**src/rtl/debounce_pkg.sv**
```systemverilog
// debounce_pkg: shared state encoding and default sizing for the input debouncer.
package debounce_pkg;
  localparam int STABLE_CYCLES_DEF = 4;
  localparam int CNT_W_DEF = 4;
  typedef enum logic [1:0] {S_LOW, CHK_HIGH, S_HIGH, CHK_LOW} state_t;
endpackage

```
**src/rtl/sync_2ff.sv**
```systemverilog
// sync_2ff: two-flop synchronizer for an asynchronous level, cleared to 0 on reset.
module sync_2ff (
  input  logic clk,
  input  logic reset_n,
  input  logic d,
  output logic q
);
  logic meta;
  always_ff @(posedge clk or negedge reset_n)
    if (!reset_n) {q, meta} <= 2'b00;
    else {q, meta} <= {meta, d};
endmodule

```
**src/rtl/input_debouncer.sv**
```systemverilog
// input_debouncer: synchronizes a raw level and accepts a change only after STABLE_CYCLES
// consecutive qualified cycles, with registered level, edge pulses and busy flag.
module input_debouncer
  import debounce_pkg::*;
#(
  parameter int STABLE_CYCLES = STABLE_CYCLES_DEF,
  parameter int CNT_W = CNT_W_DEF
) (
  input  logic clk,
  input  logic reset_n,
  input  logic din,
  input  logic enable,
  output logic dout,
  output logic rise,
  output logic fall,
  output logic busy
);
  localparam logic [CNT_W-1:0] LAST = CNT_W'(STABLE_CYCLES - 1);
  generate
    if (STABLE_CYCLES < 2 || STABLE_CYCLES > (2 ** CNT_W) - 1) begin : g_bad_cfg
      $error("input_debouncer: STABLE_CYCLES out of range for CNT_W");
    end
  endgenerate
  logic s;
  state_t state;
  logic [CNT_W-1:0] cnt;
  sync_2ff u_sync (
    .clk(clk),
    .reset_n(reset_n),
    .d(din),
    .q(s)
  );
  // dout and busy are registered alongside state so no output depends on din combinationally
  always_ff @(posedge clk or negedge reset_n)
    if (!reset_n) begin
      state <= S_LOW;
      cnt <= '0;
      dout <= 1'b0;
      rise <= 1'b0;
      fall <= 1'b0;
      busy <= 1'b0;
    end else begin
      rise <= 1'b0;
      fall <= 1'b0;
      case (state)
        S_LOW:
          if (s && enable) begin
            state <= CHK_HIGH;
            cnt <= CNT_W'(1);
            busy <= 1'b1;
          end else cnt <= '0;
        CHK_HIGH:
          if (!enable || !s) begin
            state <= S_LOW;
            cnt <= '0;
            busy <= 1'b0;
          end else if (cnt == LAST) begin
            state <= S_HIGH;
            cnt <= '0;
            busy <= 1'b0;
            dout <= 1'b1;
            rise <= 1'b1;
          end else cnt <= cnt + 1'b1;
        S_HIGH:
          if (!s && enable) begin
            state <= CHK_LOW;
            cnt <= CNT_W'(1);
            busy <= 1'b1;
          end else cnt <= '0;
        CHK_LOW:
          if (!enable || s) begin
            state <= S_HIGH;
            cnt <= '0;
            busy <= 1'b0;
          end else if (cnt == LAST) begin
            state <= S_LOW;
            cnt <= '0;
            busy <= 1'b0;
            dout <= 1'b0;
            fall <= 1'b1;
          end else cnt <= cnt + 1'b1;
        default: begin
          state <= S_LOW;
          cnt <= '0;
          dout <= 1'b0;
          busy <= 1'b0;
        end
      endcase
    end
endmodule

```
**config.mk**
```make
export PLATFORM = ihp-sg13g2
export DESIGN_NAME = input_debouncer
export DESIGN_NICKNAME = d
export VERILOG_FILES = /design/src/rtl/debounce_pkg.sv /design/src/rtl/sync_2ff.sv /design/src/rtl/input_debouncer.sv
export SDC_FILE = /design/constraint.sdc
export NUM_CORES = 1
export LEC_CHECK = 0
export BUFFER_PORTS_ARGS = -buffer_cell sg13g2_buf_2
export CORE_AREA = 24 24 87 90
export CTS_CLUSTER_SIZE = 7
export DETAILED_ROUTE_END_ITERATION = 8
export DIE_AREA = 0 0 111 114
export HOLD_SLACK_MARGIN = 0.06
export PLACE_DENSITY_LB_ADDON = 0.08
export SYNTH_ARGS = -nofsm -noshare
export SYNTH_HDL_FRONTEND = slang
export SYNTH_HIERARCHICAL = 1
export SYNTH_SLANG_ARGS = --single-unit
```
**constraint.sdc**
```tcl
create_clock -name clk -period 1.37 [get_ports clk]
set_input_delay 0.2055 -clock clk [delete_from_list [all_inputs] [get_ports clk]]
set_output_delay 0.2055 -clock clk [all_outputs]
set_load 0.1 [all_outputs]
```
==> metrics.txt, run 1 <==
final core utilization=26.3%; nets=63; fraction of the cycle the final worst path needs=62.4%; highest-delay cell along the critical path=dfrbpq_1; # setup viols final=0; CTS tree=done; first-pass GRT wire length=2.12 mm; antenna diode count=0; RSZ-0062 raised after global routing=no; Stages on worst setup path=3; cell type with the largest total area after synthesis=dfrbpq_1; FF+latch count, synth=12; Reg-to-Reg Start=cnt[0]; area of the placeable core=3800 sq um; average wire per cell in the routed design=23.7 microns; biggest fanout along the worst timing path=5; total DRC errors in the routed layout=0; Critical Path RT=1400 ps; DR vias/cell=6.14; kind of path behind the tightest hold check=input port to flip-flop; final instance count without filler cells=57; slew at the pin closest to its max-slew limit=230 ps; worst hold slack after final layout=118 ps; Metal3 wire length=762 microns; post-route ant nets=0; number of H-tree levels=1; gp weighted congestion=0.468; final HPWL from detailed placement=1.06 mm; Warnings, synthesis=4; standby leakage power=176 nW; Hold Buf Count CTS=0; headroom to the max-slew limit=90.8%; IO buf count=7; top achievable clock speed=1170 MHz; via count of the first global-routing pass=385; pins over their fanout limit=0; leading cell type in the layout, fill and taps excluded=dfrbpq_1; number of clock sinks seen by CTS=12; Max Cap Violations=0; post-layout minimum cycle time=855 ps; tap cells=0; origin of the worst min-delay path=din; worst vdd ir=2.28 mV; Multi-input gate area=288 sq um; Max Clock Skew=2.76 ps; worst path cell trace=nand2_2 > or3_1 > a221oi_1; Top-Level Pins=8; combined buffer and inverter count along the critical path=0; Metal4 WL post-DR=0 microns; number of antenna violations at the first check in global routing=0; number of setup buffers added after CTS=0; overall global routing resource usage=1.66%; total nets after synthesis=50; status=finished, final reports clean; crit-path max cell delay=260 ps; overall die area=12700 sq um; wire length on Metal2=586 microns; overflow left after global routing=0; violation count after the first detailed-routing iteration=22; Final Hold Fails=0; commonest cells after routing, fill and taps aside=dfrbpq_1 (12), buf_2 (10), nor2_1 (5), inv_1 (5), a21oi_1 (4); max-slew violation count=0; Critical Path End Type=flip-flop; number of filler instances in the final layout=269; Critical Path Source Type=flip-flop; flip-flop and latch area=588 sq um; average cell area after synthesis=19.6 sq um; number of placement rows=16; Critical R2R Capture=dout; proportion of layout cells with a drive suffix above 1=19.3%; pwr/cell area=637 nW/um^2; Arr. time, crit path=880 ps; Top Layer Used=Metal3; total placed cells including tap cells=54; count of cells along the worst hold path=1; Chip Height=114 microns; minimum setup slack among reg-to-reg paths=510 ps; Crit Path Class=flip-flop to flip-flop; number of buffers between clock root and the deepest sink=2; Power Total=0.638 mW; Root Buffer=buf_2; Synth-to-Final Area Change=10.8%; Post-Synthesis Cell Area=904 sq um; drt total wl=1.35 mm; Initial Utilization=23.8%; Hold Path Sink=u_sync/meta; count of distinct cell types in the synthesized netlist=19; Horiz. Die Dim=111 microns; clock latency on the worst-skew pair=160 ps; cell type group with the largest total delay on the critical path=simple AND/OR/NAND/NOR gates; summed negative setup slack over all endpoints=0 ps; top cells by area, synth=dfrbpq_1 (65%), a21oi_1 (4.0%), nor2_1 (4.0%); Seq/Total Area, Yosys=65.1%; depth of the worst register-to-register path=3; post-synth top area share=65.1%; via total after detailed routing=350; maximum number of pins on one net before global-route repair=9; DRT Pass-1 Iters=4; number of clock buffers inserted by TritonCTS=3; clock transition at the register clock pins on the worst setup and hold paths after CTS=70 ps; number of standard cells after synthesis=46; cts repair resizes=0
## sequential cells by signal (all words and copies together), names as in the netlist
signal / cells
fall: 1
cnt: 4
u_sync/meta: 1
state: 2
busy: 1
u_sync/q: 1
rise: 1
dout: 1
## metrics by stage
stage / instance area [sq um] / setup WS [ps]
5_1_grt: 1000 / 453
3_3_place_gp: 974 / 534
6_report: 1000 / 515
2_1_floorplan: 904 / 577
4_1_cts: 1000 / 519
3_5_place_dp: 974 / 517
## final cells by class
class / count / share of cell area (%)
Sequential cell: 12 / 58.7
Multi-Input combinational cell: 29 / 28.8
Timing Repair Buffer: 8 / 7.07
Clock buffer: 3 / 2.72
Inverter: 5 / 2.72
## routing by layer
layer	up-vias	GRT usage [%]
Metal5	-	0
Metal4	0	0
Metal3	0	3.50
Metal2	166	3.05
Metal1	184	-
## cell usage after synthesis, drive strengths merged
master	instances
nand2b	2
inv	5
or2	1
or3	1
mux2	1
xnor2	1
nor3	1
nand2	4
a21oi	4
dfrbpq	12
o21ai	2
nor2	5
a22oi	1
nor2b	1
nand3	1
a221oi	1
xor2	2
nand4	1
## cells by family (layout without fill, tap and decap cells)
kind of cell	Yosys count	in the layout	synth area share, %
simple gates	17	17	16.3
xor+xnor	3	3	4.82
mux	1	1	2.01
flops	12	12	65.1
buf+inv	5	16	3.01
compound gates	8	8	8.83
## worst max path at each step
stage	startpoint	endpoint	slack (ps)
finish	cnt[0]	dout	510
global route	cnt[0]	dout	450
CTS	cnt[0]	dout	520
detailed placement	enable	dout	520
global placement	enable	dout	530
floorplan	dout	dout	580
## where the power goes
| group | total (mW) | internal (mW) | switching, mW |
|---|---|---|---|
| clock network | 0.112 | 0.0439 | 0.0679 |
| registers | 0.485 | 0.479 | 0.00633 |
| logic | 0.0409 | 0.0113 | 0.0296 |
| total | 0.638 | 0.534 | 0.104 |
No activity file was read; power rests on OpenSTA's default activity.
==> inputs of run 2 (changes only) <==
clock period = 0.8 ns   (was 1.37 ns; I/O delays follow)
==> metrics.txt, run 2 (synthesis results as in run 1) <==
status=finished, final reports clean; slew at the pin closest to its max-slew limit=216 ps (-13.9 ps); Critical Path Source Type=flip-flop; Root Buffer=buf_2; top achievable clock speed=1290 MHz (+10%); count of cells along the worst hold path=3 (+2); pins over their fanout limit=0 (unchanged); biggest fanout along the worst timing path=4 (-1); number of antenna violations at the first check in global routing=0 (unchanged); portion of total power attributed to combinational logic=7.7% (+1.3 points); number of buffers between clock root and the deepest sink=2 (unchanged); commonest cells after routing, fill and taps aside=buf_1 (14), dfrbpq_1 (11), buf_2 (10), inv_1 (5); Horiz. Die Dim=111 microns (unchanged); overflow left after global routing=0 (unchanged); Top Registers=cnt (4), state (2); # setup viols final=0 (unchanged); tap cells=0 (unchanged); violation count after the first detailed-routing iteration=10 (-55%); IO buf count=7 (unchanged); pwr/cell area=970 nW/um^2 (+52%); Final Hold Fails=0 (unchanged); final HPWL from detailed placement=1.11 mm (+4.5%); flip-flop count of the largest register after layout=4 (unchanged); Switching Share=16.5% (+0.26 points); Arr. time, crit path=800 ps (-80 ps); overall global routing resource usage=1.80% (+0.14 points); first-pass GRT wire length=2.34 mm (+11%); antenna diode count=0 (unchanged); proportion of layout cells with a drive suffix above 1=20.8% (+1.5 points); clock share of power=17.6% (about the same); number of clock buffers inserted by TritonCTS=3 (unchanged); drt total wl=1.50 mm (+11%); fraction of the cycle the final worst path needs=96.9% (+34 points); overall die area=12700 sq um (unchanged); leading cell type in the layout, fill and taps excluded=buf_1; maximum number of pins on one net before global-route repair=8 (-1); Crit Path Class=flip-flop to flip-flop; Multi-input gate area=299 sq um (+3.8%); minimum setup slack among reg-to-reg paths=20 ps (-490 ps); Critical Path RT=830 ps (-570 ps); wire length on Metal2=738 microns (+26%); CTS tree=done; Int Power=0.922 mW (+73%); area of the placeable core=3800 sq um (unchanged); clock transition at the register clock pins on the worst setup and hold paths after CTS=70 ps (about the same); via count of the first global-routing pass=384 (-0.26%); RSZ-0062 raised after global routing=yes; worst hold slack after final layout=142 ps (+24.1 ps); post-layout minimum cycle time=775 ps (-80.0 ps); standby leakage power=169 nW (-4.0%); gp weighted congestion=0.458 (-2.2%); total DRC errors in the routed layout=0 (unchanged); post-route ant nets=0 (unchanged); via total after detailed routing=379 (+8.3%); Synth-to-Final Area Change=26.1%; average wire per cell in the routed design=20.8 microns (-12%); portion of total power attributed to sequential cells=74.8% (-1.3 points); Initial Utilization=23.8% (unchanged); clock latency on the worst-skew pair=170 ps (about the same); Metal4 WL post-DR=0 microns (unchanged); number of filler instances in the final layout=261 (-3.0%); headroom to the max-slew limit=91.4% (+0.55 points); worst vdd ir=6.35 mV (+180%); number of H-tree levels=1 (unchanged); flip-flop and latch area=590 sq um (+0.31%); nets=78 (+24%); Top-Level Pins=8 (unchanged); Chip Height=114 microns (unchanged); kind of path behind the tightest hold check=input port to flip-flop; max-slew violation count=0 (unchanged); Max Clock Skew=4.37 ps (+1.62 ps); number of placement rows=16 (unchanged); Max Cap Violations=0 (unchanged); DRT Pass-1 Iters=4 (unchanged); Critical Path End Type=flip-flop; register with the most flip-flops=cnt; DR vias/cell=5.26 (-14%); switching power summed over all nets=0.183 mW (+76%); number of clock sinks seen by CTS=12 (unchanged); Metal3 wire length=757 microns (-0.66%); Power Total=1.11 mW (+73%); depth of the worst register-to-register path=3 (unchanged)
==> run 2: final cells by class <==
cell class                      instances  area share (%)
Clock buffer                            3            2.39
Timing Repair Buffer                   23            17.2
Sequential cell                        12            51.8
Multi-Input combinational cell         29            26.3
Inverter                                5            2.39
==> run 2: timing repair <==
| action | CTS | global route |
|---|---|---|
| gates resized for setup | 1 | 2 |
| setup buffers | 3 | 2 |
| pin swaps | 3 | 2 |
| hold buffers | 1 | 0 |
| endpoints found under the hold margin | 1 | 0 |
| setup endpoints to repair | 1 | 5 |
==> run 2: through the flow <==
step | setup slack (ps) | area [sq um] | setup TNS [ps] | cells | utilization (%)
2_1_floorplan | 6.74 | 904 | 0 | 46 | -
6_report | 24.9 | 1140 | 0 | 72 | 30.0
4_1_cts | -6.01 | 1110 | -6.01 | 70 | 29.3
3_5_place_dp | 33.4 | 1050 | 0 | 63 | 27.5
3_3_place_gp | 43.4 | 1050 | 0 | 63 | 27.5
5_1_grt | -47.1 | 1140 | -84.1 | 72 | 30.0
==> run 2: final timing paths <==
kind                       endpoint         from
max                            dout       cnt[3]
min                          cnt[0]       enable
max reg2reg                    dout       cnt[3]
min reg2reg                u_sync/q  u_sync/meta
max in group asynchronous  state[1]      reset_n
min in group asynchronous    cnt[3]      reset_n
==> run 2: per-layer routing <==
layer   share of wire [%]  up-vias  GRT usage (%)
Metal1                  -      214              -
Metal3                 51        0           3.58
Metal4                  0        0              0
Metal2                 49      165           3.59
Metal5                  0        -              0
==> run 2: critical path, stage by stage, from the launching register on <==
cell and delay, ps:
dfrbpq_2 200, or2_1 110, or3_1 170, a221oi_1 150
==> run 2: power groups by stage <==
stage	combinational [mW]	clock, mW	sequential, mW
floorplan	0.0181	0	0.873
global placement	0.0823	0	0.842
detailed placement	0.0812	0	0.842
CTS	0.0849	0.205	0.825
global route	0.0923	0.228	0.824
finish	0.0849	0.194	0.826
==> inputs of run 3 (changes only) <==
PLACE_DENSITY = 0.44   (was unset)
PLACE_DENSITY_LB_ADDON = unset   (was 0.08)
==> metrics.txt, run 3 (synthesis results as in run 1) <==
drt total wl=1.48 mm (-0.74%); first-pass GRT wire length=2.25 mm (-3.7%); standby leakage power=169 nW (+0.13%); via total after detailed routing=377 (-0.53%); Metal3 wire length=656 microns (-13%); post-route ant nets=0 (unchanged); DR vias/cell=5.31 (+0.87%); IO buf count=7 (unchanged); biggest fanout along the worst timing path=4 (unchanged); antenna diode count=0 (unchanged); commonest cells after routing, fill and taps aside=buf_1 (13), buf_2 (11), dfrbpq_1 (10), nor2_1 (5), inv_1 (5); slew at the pin closest to its max-slew limit=216 ps (-0.867 ps); violation count after the first detailed-routing iteration=40 (+30); Top Registers=cnt (4), state (2); Top-Level Pins=8 (unchanged); overall global routing resource usage=1.72% (-0.082 points); kind of path behind the tightest hold check=input port to flip-flop; final HPWL from detailed placement=1.11 mm (-0.27%); highest-delay cell along the critical path=dfrbpq_2; register with the most flip-flops=cnt; Critical Path End Type=flip-flop; Max Cap Violations=0 (unchanged); cell type group with the largest total delay on the critical path=simple AND/OR/NAND/NOR gates; wire length on Metal2=822 microns (+11%); number of buffers between clock root and the deepest sink=2 (unchanged); Critical Path RT=840 ps (about the same); leading cell type in the layout, fill and taps excluded=buf_1; combined buffer and inverter count along the critical path=1 (+1); number of clock sinks seen by CTS=12 (unchanged); total non-filler cell area in the finished layout=1130 sq um (-0.95%); number of placement rows=16 (unchanged); post-layout minimum cycle time=775 ps (-0.504 ps); worst path cell trace=or2_1 > or3_1 > buf_1 > nor3_2; crit-path max cell delay=200 ps (about the same); total DRC errors in the routed layout=0 (unchanged); status=finished, final reports clean; maximum number of pins on one net before global-route repair=9 (+1); nets=77 (-1.3%); headroom to the max-slew limit=91.4% (about the same); gp weighted congestion=0.477 (+4.1%); Initial Utilization=23.8% (unchanged); Arr. time, crit path=820 ps (+20 ps); overflow left after global routing=0 (unchanged); via count of the first global-routing pass=388 (+1.0%); flip-flop count of the largest register after layout=4 (unchanged); average wire per cell in the routed design=20.9 microns (+0.66%); max-slew violation count=0 (unchanged); Crit Path Class=flip-flop to flip-flop; pwr/cell area=978 nW/um^2 (+0.87%); Synth-to-Final Area Change=24.9%; clock transition at the register clock pins on the worst setup and hold paths after CTS=70 ps (about the same); overall die area=12700 sq um (unchanged); number of antenna violations at the first check in global routing=0 (unchanged); proportion of layout cells with a drive suffix above 1=22.5% (+1.7 points); worst vdd ir=3.02 mV (-52%); pins over their fanout limit=0 (unchanged); Root Buffer=buf_2; number of H-tree levels=1 (unchanged); Critical Path Source Type=flip-flop; # setup viols final=0 (unchanged); top achievable clock speed=1290 MHz (about the same); Metal4 WL post-DR=5 microns (+5 microns); worst-case setup margin in the final layout=25.4 ps (+0.504 ps); Setup WS pre-CTS=38.0 ps (+4.54 ps); CTS tree=done; RSZ-0062 raised after global routing=yes; post-place instance area=1040 sq um (-0.52%); Power Total=1.10 mW (about the same); summed negative setup slack over all endpoints=0 ps (unchanged); Final Hold Fails=0 (unchanged); fraction of the cycle the final worst path needs=96.8% (about the same); DRT Pass-1 Iters=4 (unchanged); area of the placeable core=3800 sq um (unchanged); Horiz. Die Dim=111 microns (unchanged); Max Clock Skew=5.78 ps (+1.41 ps); Chip Height=114 microns (unchanged); tap cells=0 (unchanged); clock latency on the worst-skew pair=170 ps (about the same); number of clock buffers inserted by TritonCTS=3 (unchanged)
-- run 3: cell count changes in the layout (fill, tap and decap cells not counted) --
| cell | previous run | this run |
|---|---|---|
| nand2_1 | 3 | 2 |
| nor2_2 | 1 | 0 |
| dfrbpq_2 | 1 | 2 |
| dfrbpq_1 | 11 | 10 |
| buf_4 | 1 | 0 |
| buf_1 | 14 | 13 |
| nor2_1 | 4 | 5 |
| nand2_2 | 1 | 2 |
| buf_2 | 10 | 11 |
-- run 3: worst reg2reg max path: stages, from the launching register on --
cell and delay [ps]:
dfrbpq_2 200, or2_1 110, or3_1 190, buf_1 90
nor3_2 60
-- run 3: path summary, 6_finish.rpt --
path / start / end / slack, ps / cells past startpoint
worst max register to register: cnt[3] / rise / 30 / 4
worst min-delay path: enable / cnt[0] / 120 / 3
min in group asynchronous: reset_n / cnt[3] / 150 / 1
worst max-delay path: cnt[3] / rise / 30 / 4
max in group asynchronous: reset_n / dout / 440 / 2
worst min register to register: u_sync/meta / u_sync/q / 200 / 0
-- run 3: repair_timing --
item,in CTS,in global routing
setup endpoints to repair,0,8
setup buffers,0,4
resized for setup,0,4
hold buffers,1,0
hold endpoints to repair,1,0
-- run 3: final cells by class --
| type | count | area, sq um |
|---|---|---|
| fill | 267 | 2670 |
| sequential | 12 | 591 |
| multi-input combinational | 29 | 299 |
| timing repair buffer | 22 | 183 |
| clock buffer | 3 | 27.2 |
| inverter | 5 | 27.2 |
-- run 3: power by group --
| group | switching [mW] | total [mW] | internal, mW |
|---|---|---|---|
| sequential | 0.00687 | 0.827 | 0.821 |
| clock | 0.117 | 0.192 | 0.0751 |
| combinational | 0.0575 | 0.0843 | 0.0267 |
-- run 3: routing by layer --
metal	vias up	share of wire [%]	GRT usage [%]
Metal1	214	-	-
Metal5	-	0	0
Metal2	161	55	3.66
Metal3	2	44	3.24
Metal4	0	0.34	0
-- run 3: metrics by stage --
step	utilization, %	instances	hold slack [ps]
6_report	29.7	71	124
5_1_grt	29.7	71	111
4_1_cts	28.5	67	135
3_5_place_dp	27.4	63	184
3_3_place_gp	27.4	63	187
2_1_floorplan	-	46	152
